===== config.mk =====
export PLATFORM = asap7
export DESIGN_NAME = vga_timing_generator
export DESIGN_NICKNAME = d
export VERILOG_FILES = /design/src/rtl/vga_timing_generator_pkg.sv /design/src/rtl/vga_axis_counter.sv /design/src/rtl/vga_timing_generator.sv
export SDC_FILE = /design/constraint.sdc
export NUM_CORES = 1
export LEC_CHECK = 0
export ABC_AREA = 0
export BUFFER_PORTS_ARGS = -buffer_cell BUFx2_ASAP7_75t_R
export CAP_MARGIN = 20
export CORE_MARGIN = 3
export CORE_UTILIZATION = 56
export CORNER = TC
export DETAILED_ROUTE_END_ITERATION = 10
export PLACE_DENSITY_LB_ADDON = 0.12
export SYNTH_ARGS = -nofsm -noshare
export SYNTH_HDL_FRONTEND = slang
export SYNTH_SLANG_ARGS = --single-unit

===== constraint.sdc =====
# times in ps, capacitances in fF
create_clock -name CLOCK_25 -period 320 [get_ports CLOCK_25]
set_input_delay 96 -clock CLOCK_25 [delete_from_list [all_inputs] [get_ports CLOCK_25]]
set_output_delay 96 -clock CLOCK_25 [all_outputs]
set_load 3 [all_outputs]

===== src/rtl/vga_timing_generator_pkg.sv =====
// Shared VGA 640x480@60 timing constants and small helpers, imported by the
// timing generator and by the image generator so both agree on the frame size.
package vga_timing_generator_pkg;

  localparam int unsigned CNT_W        = 12;

  localparam int unsigned FRAME_WIDTH  = 640;
  localparam int unsigned FRAME_HEIGHT = 480;

  localparam int unsigned H_VISIBLE    = FRAME_WIDTH;
  localparam int unsigned H_FRONT      = 16;
  localparam int unsigned H_SYNC       = 96;
  localparam int unsigned H_BACK       = 48;
  localparam int unsigned H_TOTAL      = H_VISIBLE + H_FRONT + H_SYNC + H_BACK;

  localparam int unsigned V_VISIBLE    = FRAME_HEIGHT;
  localparam int unsigned V_FRONT      = 10;
  localparam int unsigned V_SYNC       = 2;
  localparam int unsigned V_BACK       = 33;
  localparam int unsigned V_TOTAL      = V_VISIBLE + V_FRONT + V_SYNC + V_BACK;

  typedef logic [CNT_W-1:0] cnt_t;
  typedef logic [2:0]       color_t;

  // Per-pixel control bits that travel down the pipeline next to the colour.
  typedef struct packed {
    logic blank;
    logic hsync;
    logic vsync;
  } sync_bits_t;

  // Convert an internal active-high sync flag to the pin level.
  function automatic logic sync_level(input logic asserted, input logic active_low);
    return asserted ^ active_low;
  endfunction

endpackage


===== src/rtl/vga_axis_counter.sv =====
// One axis of the raster: a wrapping position counter plus decode of the
// visible and sync windows. Used once for pixels and once for lines.
module vga_axis_counter
  import vga_timing_generator_pkg::*;
#(
  parameter int unsigned VISIBLE = 640,
  parameter int unsigned FRONT   = 16,
  parameter int unsigned SYNC    = 96,
  parameter int unsigned BACK    = 48
) (
  input  logic clk,
  input  logic rst,
  input  logic en,
  output cnt_t count,
  output logic carry,
  output logic visible,
  output logic sync_win
);

  localparam int unsigned TOTAL = VISIBLE + FRONT + SYNC + BACK;
  localparam cnt_t LAST       = cnt_t'(TOTAL - 1);
  localparam cnt_t VIS_END    = cnt_t'(VISIBLE);
  localparam cnt_t SYNC_START = cnt_t'(VISIBLE + FRONT);
  localparam cnt_t SYNC_STOP  = cnt_t'(VISIBLE + FRONT + SYNC);

  cnt_t count_q;
  cnt_t count_d;
  logic at_last;

  // Advance when enabled; wrap to zero after the last position.
  always_comb begin
    at_last = (count_q == LAST);
    carry   = en && at_last;
    count_d = count_q;
    if (en) begin
      count_d = at_last ? '0 : count_q + cnt_t'(1);
    end
  end

  // Position register.
  always_ff @(posedge clk or posedge rst) begin
    if (rst) begin
      count_q <= '0;
    end else begin
      count_q <= count_d;
    end
  end

  assign count    = count_q;
  assign visible  = (count_q < VIS_END);
  assign sync_win = (count_q >= SYNC_START) && (count_q < SYNC_STOP);

endmodule


===== src/rtl/vga_timing_generator.sv =====
// VGA raster timing: counters -> registered x/y/frame_start (stage 1) ->
// colour/sync/blank registered together (stage 2) so RGB and sync line up.
module vga_timing_generator
  import vga_timing_generator_pkg::*;
#(
  parameter int unsigned H_VISIBLE       = vga_timing_generator_pkg::H_VISIBLE,
  parameter int unsigned H_FRONT         = vga_timing_generator_pkg::H_FRONT,
  parameter int unsigned H_SYNC          = vga_timing_generator_pkg::H_SYNC,
  parameter int unsigned H_BACK          = vga_timing_generator_pkg::H_BACK,
  parameter int unsigned V_VISIBLE       = vga_timing_generator_pkg::V_VISIBLE,
  parameter int unsigned V_FRONT         = vga_timing_generator_pkg::V_FRONT,
  parameter int unsigned V_SYNC          = vga_timing_generator_pkg::V_SYNC,
  parameter int unsigned V_BACK          = vga_timing_generator_pkg::V_BACK,
  parameter bit          SYNC_ACTIVE_LOW = 1'b1
) (
  input  logic   CLOCK_25,
  input  logic   RESET,
  input  color_t color,
  output cnt_t   x,
  output cnt_t   y,
  output logic   vga_r,
  output logic   vga_g,
  output logic   vga_b,
  output logic   hsync,
  output logic   vsync,
  output logic   blank,
  output logic   frame_start
);

  cnt_t h_count;
  cnt_t v_count;
  logic h_carry;
  logic v_carry;
  logic h_vis;
  logic v_vis;
  logic h_sync_win;
  logic v_sync_win;

  vga_axis_counter #(
    .VISIBLE (H_VISIBLE),
    .FRONT   (H_FRONT),
    .SYNC    (H_SYNC),
    .BACK    (H_BACK)
  ) u_h_axis (
    .clk      (CLOCK_25),
    .rst      (RESET),
    .en       (1'b1),
    .count    (h_count),
    .carry    (h_carry),
    .visible  (h_vis),
    .sync_win (h_sync_win)
  );

  vga_axis_counter #(
    .VISIBLE (V_VISIBLE),
    .FRONT   (V_FRONT),
    .SYNC    (V_SYNC),
    .BACK    (V_BACK)
  ) u_v_axis (
    .clk      (CLOCK_25),
    .rst      (RESET),
    .en       (h_carry),
    .count    (v_count),
    .carry    (v_carry),
    .visible  (v_vis),
    .sync_win (v_sync_win)
  );

  logic       active;
  cnt_t       x_q, x_d;
  cnt_t       y_q, y_d;
  logic       frame_start_q, frame_start_d;
  logic       origin_q, origin_d;
  sync_bits_t s1_q, s1_d;
  sync_bits_t s2_q, s2_d;
  color_t     rgb_q, rgb_d;

  // Next values for both pipeline stages. origin tracks "counters are at 0,0"
  // (true out of reset and after a full-frame carry), avoiding a wide compare.
  always_comb begin
    active        = h_vis && v_vis;
    x_d           = active ? h_count + cnt_t'(1) : '0;
    y_d           = active ? v_count + cnt_t'(1) : '0;
    origin_d      = v_carry;
    frame_start_d = origin_q && active;
    s1_d.blank    = !active;
    s1_d.hsync    = h_sync_win;
    s1_d.vsync    = v_sync_win;
    s2_d          = s1_q;
    rgb_d         = s1_q.blank ? '0 : color;
  end

  // Pipeline registers; reset leaves sync inactive and the screen blanked.
  always_ff @(posedge CLOCK_25 or posedge RESET) begin
    if (RESET) begin
      x_q           <= '0;
      y_q           <= '0;
      frame_start_q <= 1'b0;
      origin_q      <= 1'b1;
      s1_q          <= '{blank: 1'b1, hsync: 1'b0, vsync: 1'b0};
      s2_q          <= '{blank: 1'b1, hsync: 1'b0, vsync: 1'b0};
      rgb_q         <= '0;
    end else begin
      x_q           <= x_d;
      y_q           <= y_d;
      frame_start_q <= frame_start_d;
      origin_q      <= origin_d;
      s1_q          <= s1_d;
      s2_q          <= s2_d;
      rgb_q         <= rgb_d;
    end
  end

  assign x           = x_q;
  assign y           = y_q;
  assign frame_start = frame_start_q;
  assign vga_r       = rgb_q[2];
  assign vga_g       = rgb_q[1];
  assign vga_b       = rgb_q[0];
  assign blank       = s2_q.blank;
  assign hsync       = sync_level(s2_q.hsync, SYNC_ACTIVE_LOW);
  assign vsync       = sync_level(s2_q.vsync, SYNC_ACTIVE_LOW);

endmodule


Word-level counts from Yosys, hierarchy flattened

Index checks and enable logic that the tools add are counted.

Bits of input ports: 5
Register bits: 59
Output and inout bits: 31

Equality and inequality tests: 2
Magnitude comparators: 6
Multiplexer cells: 5
Bitwise gates (word level): 2
$add $sub $neg: 2
Reductions and logical operators: 6

Operators by type and width:

| operator                                                                               | count |
|---|---|
| 12-bit 2-to-1 mux                                                                      | 4 |
| 12-bit by 1-bit adder with 12-bit output (second input constant)                       | 2 |
| 12-bit by 10-bit equality test with 1-bit output (second input constant)               | 2 |
| 12-bit by 10-bit < comparator with 1-bit output (second input constant)                | 2 |
| 12-bit by 9-bit < comparator with 1-bit output (second input constant)                 | 2 |
| 12-bit by 10-bit greater-or-equal comparator with 1-bit output (second input constant) | 1 |
| 12-bit by 9-bit greater-or-equal comparator with 1-bit output (second input constant)  | 1 |
| 1-bit logical AND                                                                      | 5 |
| 3-bit 2-to-1 mux                                                                       | 1 |
| 1-bit inverter                                                                         | 2 |
| 1-bit logical NOT                                                                      | 1 |

Logic depth before layout (Yosys ltp)

Gate-level depths: netlist (run 1).

Depth in word-level cells: 3
Gate-level depth with buffers: 6

Modules after synthesis

From an unflattened synthesis (run 1), not the netlist that was laid out.

Cells, all modules: 301
Area total of the unflattened synthesis: 45.154 µm²

Modules (own cells, without submodules):

| module                       | sequential area each (µm²) | instances | cells each | area each (µm²) |
|---|---|---|---|---|
| vga_timing_generator         | 13.268                     | 1         | 169        | 26.069 |
| vga_axis_counter at u_v_axis | 4.549                      | 1         | 66         | 9.594 |
| vga_axis_counter at u_h_axis | 4.549                      | 1         | 66         | 9.492 |

Worst setup path before layout (run 1)

OpenSTA, ideal clock, no wires.

Kind: register to register
From: register u_h_axis.count_q[0] (netlist: u_h_axis.count[0])
To: register u_v_axis.count_q[11] (netlist: u_v_axis.count[11])
Path buffers: 1
Path slack: 18.0 ps
Cell stages (with the launch flop): 6
Setup time: 18.9 ps
Arrival time: 283.1 ps
Clock period less this slack: 302.0 ps
Required time: 301.1 ps
Cell sequence: DFFASRHQNx1 -> OR5x1 -> OR5x1 -> BUFx3 -> OR5x1 -> XOR2x2

Longest elaborated chain between the ends: 1

Ends and longest elaborated chain:

| item                                             | line                   | source |
|---|---|---|
| start: declaration                               | vga_axis_counter.sv:26 | `cnt_t count_q;` |
| start signal: assignment                         | vga_axis_counter.sv:45 | `count_q <= count_d;` |
| 12-bit by 10-bit equality test with 1-bit output | vga_axis_counter.sv:32 | `at_last = (count_q == LAST);` |
| end signal: assignment                           | vga_axis_counter.sv:45 |  |
| end: declaration                                 | vga_axis_counter.sv:26 |  |

No other way between the ends.
A chain may end at the register's enable or synchronous reset.

Worst setup path after layout (run 1)

From: register u_h_axis.count_q[3] (netlist: u_h_axis.count[3])
To: register u_v_axis.count_q[11] (netlist: u_v_axis.count[11])

Same word-level chain as after synthesis.

==> metrics.txt, run 1 <==
DR vias/cell=5.53; Area contributors post-synth=DFFASRHQNx1 (58%), AND2x2 (6.2%), INVx1 (4.6%); H-tree depth reported by CTS=2; RSZ-0062 raised after global routing=no; area grow syn2layout=21.3%; Final Max Tran Viols=0; R2R Path End=u_v_axis.count[11]; DR iter-0 viols=85; period utilization=97.4%; Yosys warning total=1; Final Power=0.000220 W; Inserted Diodes=0; FMAX=3210 MHz; post-route ant nets=0; initial core utilization=59.1%; Port-buffer cells=30; critical path arrival=357 ps; Max-cap violations=0; Final HPWL DP=497 um; Post-Syn Area per Cell=0.161 um2; gpl congestion=0.526; first-pass GRT wire length=954 um; DIE HEIGHT=13.9 um; post-synthesis cell area=35.2 um2; Least-Margin Pin Slew=93.7 ps; storage element area=20.5 um2; Startpoint Class=flip-flop; post-synthesis async set-or-reset flop share=100%; vias in the first global route=1965; Site Rows=28; vias post-DR=2057; adder-cell area share of the yosys netlist=0%; die width=13.9 um; die area=194 um2; share of cells above drive strength 1=33.9%; synth unique cells=29; CTS Buffer Depth=2; io pins=36; DRT Pass-1 Iters=2; routed len/inst=1.63 um; core area=59.6 um2; DRC=0; Crit. End Element=flip-flop; worst skew pair latency=60 ps; most frequent cells in the layout=DFFASRHQNx1 (54), TIEHIx1 (54), INVx1 (36), BUFx2 (35), AND2x2 (25); Compound-Gate Fraction of Synth Area=6.25%; Worst-path clk slew=51 ps; gr usage total=3.83%; multi-input logic area=11.8 um2; final setup TNS=0 ps; Routed WL=605 um; hold buffers post-CTS=0; crit-path max FO=11; CTS tree=done; Reg2Reg Depth=4; final hold viol count=0; worst hold start=color[1]; Reg2Reg Setup Slack=8 ps; Worst Hold Depth=2; FF-to-FF Start=u_h_axis.count[3]; global route overflow=0; post-synthesis simple-gate area fraction=19.3%; WS Path Type=flip-flop to flip-flop; placed cells=364; Worst VDD drop=0.00186 V; # fillers=316; Max Clock Skew=7.01 ps; status=completed; dominant synthesized flop cell=DFFASRHQNx1; Synth Register Bits=54; Synth top area share=58.1%; area share of xor/xnor cells in the synthesized design=7.78%; largest net degree at the start of global routing=23; combinational family with the most area after synthesis=simple AND/OR/NAND/NOR gates; Root Buffer=BUFx2; Synth area leader=DFFASRHQNx1; Syn Inst Count=219; Leak Pwr=32.7 nW; non-filler instance count after layout=372; Num Clock Sinks=54; Worst slew margin=70.7%; Cell Pwr Density=5150 nW/um2; final net count=320; CTS Buf Count=5; Tmin final=312 ps; Final setup viols=0; data required time of the critical path=365 ps; min-delay worst type=input pin to flip-flop; Hold Path End=rgb_q[1]; register area share after synthesis=58.1%
[worst max-delay path by stage]
stage | startpoint | end | slack (ps) | depth (start not counted)
global placement | u_h_axis.count[3] | u_v_axis.count[11] | 15 | 4
CTS | u_h_axis.count[3] | u_v_axis.count[11] | 0.3 | 4
finish | u_h_axis.count[3] | u_v_axis.count[11] | 8 | 4
detailed placement | u_h_axis.count[3] | u_v_axis.count[11] | 11 | 4
floorplan | RESET | blank | 13 | 1
global route | u_h_axis.count[3] | u_v_axis.count[11] | 2 | 4
[sequential cells by signal (all words and copies together) (netlist names)]
name,count
blank,1
u_h_axis.count,12
frame_start,1
rgb_q,3
s1_q,3
u_v_axis.count,12
y,9
origin_q,1
x,10
s2_q,2
[critical path, stage by stage, from the launching register on]
cell and delay (ps):
DFFASRHQNx1 77, OR5x1 56, OR5x2 73, OR5x1 54
XOR2x2 36
[final cells by class]
class	count	area share, %
well taps	56	3.82
clock inverters	3	1.16
inverters	39	4.10
tie cells	59	6.04
clock buffers	5	0.853
flip-flops and latches	54	47.9
multi-input cells	109	27.5
repair buffers	47	8.60
[synth_stat cells, types with 3 or more instances]
library cell / n
AND4x1: 3
OR5x1: 5
AND3x1: 6
INVx1: 37
NAND2x1: 5
AOI21x1: 3
XOR2x2: 10
DFFASRHQNx1: 54
OAI21x1: 5
NOR2x1: 9
OR4x1: 6
AO21x1: 4
XNOR2x2: 6
BUFx2: 13
OR2x2: 4
OR3x1: 7
OA21x2: 3
AND2x2: 25
[per-stage QoR]
step / hold WS (ps) / cell area (um2) / utilization (%) / setup slack (ps)
floorplan: 46.6 / 37.7 / - / 13.2
global placement: 46.6 / 41.8 / 70.2 / 15.4
detailed placement: 47.6 / 41.8 / 70.2 / 10.9
CTS: 43.1 / 42.7 / 71.6 / 0.263
global route: 39.8 / 42.7 / 71.7 / 1.83
finish: 44.2 / 42.7 / 71.7 / 8.46
[per-layer routing]
layer  vias to the layer above  GRT usage [%]  wire [um]  share of wire [%]
M2                        1118           8.99        249                 41
M7                           -              0          0                  0
M6                           0              0          0                  0
M5                           0          0.929         16                2.6
M4                          16           1.32         58                9.6
M1                         808              -          -                  -
M3                         115           7.36        282                 47
[report_power, final]
part	switching [W]	internal, W	leakage [nW]
logic	0.0000110	0.00000220	23.9
registers	0.000000159	0.000118	8.20
clock network	0.0000665	0.0000222	0.688
[cell families after synthesis]
logic type,Yosys count
AND/OR/NAND/NOR,73
buffers and inverters,54
other,2
XOR/XNOR,17
flip-flops,54
AO/OA/AOI/OAI,19
[repair_timing]
item | in CTS | in global routing
setup buffers | 0 | 0
endpoints found under the setup margin | 0 | 3
gates resized for setup | 0 | 1
(Power assumes the default switching activity.)
==> run 2: changes to the inputs <==
--- a/config.mk
+++ b/config.mk
@@ -7,9 +7,8 @@
 export LEC_CHECK = 0
 export ABC_AREA = 0
 export BUFFER_PORTS_ARGS = -buffer_cell BUFx2_ASAP7_75t_R
-export CAP_MARGIN = 20
 export CORE_MARGIN = 3
-export CORE_UTILIZATION = 56
+export CORE_UTILIZATION = 57
 export CORNER = TC
 export DETAILED_ROUTE_END_ITERATION = 10
 export PLACE_DENSITY_LB_ADDON = 0.12
==> run 2 against run 1 <==
Net effect:
- utilization grew 0.52 points
- highest routed layer unchanged
- worst setup slack improved by 5.0 ps
- via count up 0.97%
- first-iteration DRC count grew 15%
- non-clock buffer count is the same
- wire length is 2.0% lower
- clock power is 13% higher
- cell area about the same
- sequential share of layout area about the same
- global-route usage barely moved
- flip-flop and latch count did not move
- sequential power about the same
==> metrics.txt, run 2 (synthesis gave the netlist of run 1 again) <==
status=completed; most frequent cells in the layout=DFFASRHQNx1 (54), TIEHIx1 (54), INVx1 (36), BUFx2 (36), AND2x2 (25); FMAX=3260 MHz (+1.6%); gpl congestion=0.523 (-0.57%); io pins=36 (unchanged); period utilization=95.8% (-1.6 points); first-pass GRT wire length=972 um (+1.9%); gr usage total=3.80% (-0.028 points); vias post-DR=2077 (+0.97%); # fillers=294 (-7.0%); Routed WL=593 um (-2.0%); DR vias/cell=5.58 (+0.97%); Num Clock Sinks=54 (unchanged); Setup Buffers After CTS=0 (unchanged); CTS Buf Count=5 (unchanged); Startpoint Class=flip-flop; vias in the first global route=1936 (-1.5%); post-route worst setup slack=13.5 ps (+5.04 ps); combinational power share=5.8% (-0.2 points); Crit. End Element=flip-flop; Worst VDD drop=0.00183 V (-2.1%); WL M2=237 um (-4.8%); DRT Pass-1 Iters=2 (unchanged); initial core utilization=59.5% (+0.41 points); Site Rows=28 (unchanged); Worst slew margin=67.3% (-3.4 points); CTS Buffer Depth=2 (unchanged); worst skew pair latency=57 ps (-3 ps); M3 WL=272 um (-3.5%); RSZ-0062 raised after global routing=no; Sw Pwr=0.0000685 W (-12%); data required time of the critical path=358 ps (-7 ps); WS Path Type=flip-flop to flip-flop; global route overflow=0 (unchanged); Final HPWL DP=476 um (-4.3%); Port-buffer cells=30 (unchanged); Max-cap violations=0 (unchanged); Worst-path clk slew=44 ps (-7 ps); final setup TNS=0 ps (unchanged); Root Buffer=BUFx2; min-delay worst type=flip-flop to flip-flop; final hold viol count=0 (unchanged); Final Max Tran Viols=0 (unchanged); DIE HEIGHT=13.9 um (-0.50%); Switching Share=29.6% (-5.7 points); critical path arrival=344 ps (-12 ps); Tmin final=307 ps (-5.04 ps); routed len/inst=1.59 um (-2.0%); Final Power=0.000231 W (+5.2%); die width=13.9 um (-0.50%); H-tree depth reported by CTS=2 (unchanged); die area=192 um2 (-1.0%); core area=59.2 um2 (-0.68%); crit-path max FO=9 (-2); Place WS=15.1 ps (+4.24 ps); Least-Margin Pin Slew=105 ps (+11.0 ps); largest net degree at the start of global routing=24 (+4.3%); post-route ant nets=0 (unchanged); Clk network pwr share=43.1% (+2.8 points); share of cells above drive strength 1=33.9% (unchanged); DR iter-0 viols=98 (+15%); Inserted Diodes=0 (unchanged); internal power=0.000163 W (+15%); Leak Pwr=33.1 nW (+1.1%); CTS tree=done; Finished Core Util=72.2% (+0.52 points); part of the power in registers=51.0% (-2.6 points); Max Clock Skew=6.50 ps (-0.502 ps); area grow syn2layout=21.4% (about the same); Cell Pwr Density=5420 nW/um2 (+5.2%); WL M4=71 um (+22%); Final setup viols=0 (unchanged); DRC=0 (unchanged); final net count=320 (unchanged)
run 2: cell count changes in the layout (fill, tap and decap cells not counted), sizes merged:
| cell | before | now |
|---|---|---|
| INV | 41 | 39 |
| CKINVDC | 1 | 0 |
| BUF | 52 | 55 |
run 2: cell type report:
| cell class | count | area, um2 | share of cell area (%) |
|---|---|---|---|
| Sequential cell | 54 | 20.5 | 47.9 |
| Multi-Input combinational cell | 109 | 11.8 | 27.5 |
| Timing Repair Buffer | 47 | 3.73 | 8.73 |
| Tie cell | 59 | 2.58 | 6.04 |
| Inverter | 39 | 1.75 | 4.09 |
| Tap cell | 56 | 1.63 | 3.82 |
| Clock buffer | 8 | 0.816 | 1.91 |
run 2: through the flow:
stage          hold slack [ps]  area, um2  instances
3_3_place_gp              46.6       41.9        364
2_1_floorplan             46.6       37.7        276
6_report                  40.9       42.7        372
4_1_cts                   41.0       42.7        372
5_1_grt                   43.4       42.7        372
3_5_place_dp              47.2       41.9        364
run 2: metal layers:
metal | vias to the layer above | GRT usage (%) | share of wire, %
M5 | 0 | 0.743 | 2.0
M7 | - | 0 | 0
M3 | 118 | 6.76 | 46
M1 | 808 | - | -
M2 | 1137 | 9.54 | 40
M6 | 0 | 0 | 0
M4 | 14 | 1.54 | 12
run 2: path summary, 6_finish.rpt:
check,startpoint,to,slack (ps),cells after the start
max,u_h_axis.count[3],u_v_axis.count[9],13,5
min,s1_q[0],s2_q[0],41,1
max reg2reg,u_h_axis.count[3],u_v_axis.count[9],13,5
min reg2reg,s1_q[0],s2_q[0],41,1
max in group asynchronous,RESET,y[6],190,3
min in group asynchronous,RESET,y[8],53,2
run 2: critical path, cell delays in order (launching register included):
cell and delay [ps]:
DFFASRHQNx1 74, OR5x1 55, OR5x2 69, BUFx3 37, OR3x1 34, AOI22x1 15
run 2: power by group through the flow:
stage	Clock (W)	Combinational [W]	Sequential [W]
after floorplan	0	0.0000112	0.000123
after global placement	0	0.0000132	0.000123
after detailed placement	0	0.0000133	0.000123
after CTS	0.000101	0.0000133	0.000118
after global routing	0.000107	0.0000147	0.000118
final	0.0000998	0.0000135	0.000118
run 2: timing repair:
item                       4_1_cts  5_1_grt
gates resized for setup          0        1
setup endpoints to repair        0        1
hold endpoints to repair         0        0
hold buffers                     0        0
==> run 3: changes to the inputs <==
--- a/config.mk
+++ b/config.mk
@@ -5,7 +5,7 @@
 export SDC_FILE = /design/constraint.sdc
 export NUM_CORES = 1
 export LEC_CHECK = 0
-export ABC_AREA = 0
+export ABC_AREA = 1
 export BUFFER_PORTS_ARGS = -buffer_cell BUFx2_ASAP7_75t_R
 export CORE_MARGIN = 3
 export CORE_UTILIZATION = 57
==> run 3 against run 2 <==
Net effect:
- count of clock-buffer cells in the layout fell by 1
- combinational power barely moved
- clock skew rose by 0.11 ps
- sequential power barely moved
- synthesized cell count rose by 17%
- first-iteration DRC count fell by 37%
- sequential share of layout area fell by 4.1 points
- via count rose by 5.3%
- fmax rose by 8.1%
- critical endpoint is now u_v_axis.count[11]
- largest cell class unchanged
- largest power group unchanged
==> metrics.txt, run 3 <==
crit-path max FO=13 (+4); Cell Pwr Density=5020 nW/um2 (-7.3%); Worst-path clk slew=47 ps (+3 ps); synth unique cells=31 (+6.9%); CTS Buffer Depth=2 (unchanged); Port-buffer cells=30 (unchanged); final hold viol count=0 (unchanged); vias in the first global route=2045 (+5.6%); Final HPWL DP=505 um (+6.2%); Yosys warning total=1 (unchanged); Tmin final=284 ps (-22.9 ps); most frequent cells after synthesis=INVx1 (56), DFFASRHQNx1 (54), NAND2x1 (22), NOR2x2 (22), NOR2x1 (19); part of the power in registers=50.3% (-0.7 points); Fin Hold WS=44.5 ps (+3.69 ps); M3 WL=295 um (+8.5%); H-tree depth reported by CTS=2 (unchanged); Final Power=0.000235 W (+1.4%); Final Max Tran Viols=0 (unchanged); WL M4=51 um (-28%); post-synthesis cell area=39.8 um2 (+13%); core area=67.4 um2 (+14%); final net count=353 (+10%); critical path arrival=327 ps (-17 ps); Max-cap violations=0 (unchanged); Finished Core Util=69.4% (-2.8 points); Post-Syn Area per Cell=0.156 um2 (-3.2%); Worst VDD drop=0.00159 V (-13%); most used standard cell by instance count after synthesis=INVx1; period utilization=88.6% (-7.1 points); Setup Buffers After CTS=0 (unchanged); worst skew pair latency=59 ps (+2 ps); post-synthesis async set-or-reset flop share=100% (unchanged); Inserted Diodes=0 (unchanged); Synth top area share=51.4% (-6.8 points); Synth Register Bits=54 (unchanged); gr usage total=3.77% (-0.037 points); io pins=36 (unchanged); post-synthesis simple-gate area fraction=27.4% (+8.1 points); initial core utilization=59.2% (-0.33 points); dominant synthesized flop cell=DFFASRHQNx1; Site Rows=30 (+7.1%); RSZ-0062 raised after global routing=no; area grow syn2layout=17.3%; commonest non-fill, non-tap cell in the layout=INVx1; DRC=0 (unchanged); Final setup viols=0 (unchanged); internal power=0.000161 W (-1.0%); Routed WL=614 um (+3.5%); register area share after synthesis=51.4% (-6.8 points); global route overflow=0 (unchanged); adder-cell area share of the yosys netlist=0% (unchanged); most frequent cells in the layout=INVx1 (55), DFFASRHQNx1 (54), TIEHIx1 (54), BUFx2 (35); DR vias/cell=5.35 (-4.2%); WS Path Type=flip-flop to flip-flop; Num Clock Sinks=54 (unchanged); Max Clock Skew=6.61 ps (+0.109 ps); crit path from=u_h_axis.count[9]; Clk network pwr share=44.1% (+1.0 points); Area contributors post-synth=DFFASRHQNx1 (51%), NOR2x2 (8.0%), INVx1 (6.1%); Leak Pwr=35.1 nW (+6.1%); Startpoint Class=flip-flop; CTS Buf Count=5 (unchanged); post-route ant nets=0 (unchanged); Worst slew margin=60.8% (-6.4 points); die width=14.4 um (+3.6%); Compound-Gate Fraction of Synth Area=4.72% (-1.5 points); Least-Margin Pin Slew=125 ps (+20.6 ps); largest net degree at the start of global routing=27 (+13%); data required time of the critical path=364 ps (+6 ps); CTS tree=done; share of cells above drive strength 1=31.2% (-2.6 points); Switching Share=31.3% (+1.7 points); status=completed; gpl congestion=0.504 (-3.6%); die area=206 um2 (+7.4%); WL M2=255 um (+7.6%); Syn Inst Count=256 (+17%); Crit. End Element=flip-flop; post-cts resize count=0 (unchanged); Synth area leader=DFFASRHQNx1; hold buffers post-CTS=0 (unchanged); Sw Pwr=0.0000734 W (+7.1%); DRT Pass-1 Iters=2 (unchanged); combinational family with the most area after synthesis=simple AND/OR/NAND/NOR gates; min-delay worst type=flip-flop to flip-flop; DR iter-0 viols=62 (-37%); worst hold start=s1_q[0]; final setup TNS=0 ps (unchanged); DIE HEIGHT=14.4 um (+3.6%); FMAX=3530 MHz (+8.1%); routed len/inst=1.50 um (-5.8%); FF-to-FF Start=u_h_axis.count[9]; vias post-DR=2187 (+5.3%); Root Buffer=BUFx2; first-pass GRT wire length=1030 um (+5.8%); combinational power share=5.7% (about the same); area share of xor/xnor cells in the synthesized design=6.88% (-0.91 points)
## run 3: cell types whose count changed after synthesis, moves of 8 or more
| cell | previous run | this run |
|---|---|---|
| BUFx2 | 13 | 5 |
| AND2x2 | 25 | 9 |
| NOR2x2 | 0 | 22 |
| INVx1 | 37 | 56 |
| NOR2x1 | 9 | 19 |
| NAND2x1 | 5 | 22 |
## run 3: final cells by class
type / instances / area, um2
Fill cell: 351 / 20.6
Sequential cell: 54 / 20.5
Multi-Input combinational cell: 132 / 15.6
Timing Repair Buffer: 36 / 2.83
Inverter: 60 / 2.71
Tie cell: 59 / 2.58
Tap cell: 60 / 1.75
Clock buffer: 7 / 0.744
Clock inverter: 1 / 0.0875
## run 3: per-stage QoR
step	instance area (um2)	std cells	setup WS (ps)
2_1_floorplan	42.3	313	13.2
6_report	46.7	409	36.4
5_1_grt	46.7	409	26.4
3_5_place_dp	45.9	401	43.7
3_3_place_gp	45.9	401	46.3
4_1_cts	46.7	409	34.6
## run 3: per-layer routing
metal	part of all wire (%)	global-route usage, %
M7	0	0
M6	0	0
M5	2.0	0.919
M4	8.3	1.41
M3	48	7.01
M2	42	8.96
## run 3: final timing paths
path,endpoint,slack (ps),cells after the start
worst max-delay path,u_v_axis.count[11],36,5
worst min-delay path,s2_q[0],45,1
worst max register to register,u_v_axis.count[11],36,5
worst min register to register,s2_q[0],45,1
max in group asynchronous,u_v_axis.count[5],171,3
min in group asynchronous,rgb_q[2],50,2
## run 3: critical path, cell delays in order (launching register included)
cell and delay [ps]:
DFFASRHQNx1 85, NOR2x1 35, NAND2x1 25, NOR3x1 57, NAND3x1 38, XOR2x2 27
## run 3: cell families after synthesis
| group | after synthesis |
|---|---|
| and+or+nand+nor | 98 |
| buffers and inverters | 68 |
| DFF | 54 |
| AOI/OAI and AO/OA | 17 |
| xor gates and xnor gates | 17 |
| other | 2 |
## run 3: power groups by stage
stage	clock network, W	logic (W)	registers, W
finish	0.000103	0.0000133	0.000118
global route	0.000110	0.0000146	0.000118
CTS	0.000105	0.0000131	0.000118
detailed placement	0	0.0000131	0.000123
global placement	0	0.0000130	0.000123
floorplan	0	0.0000112	0.000123
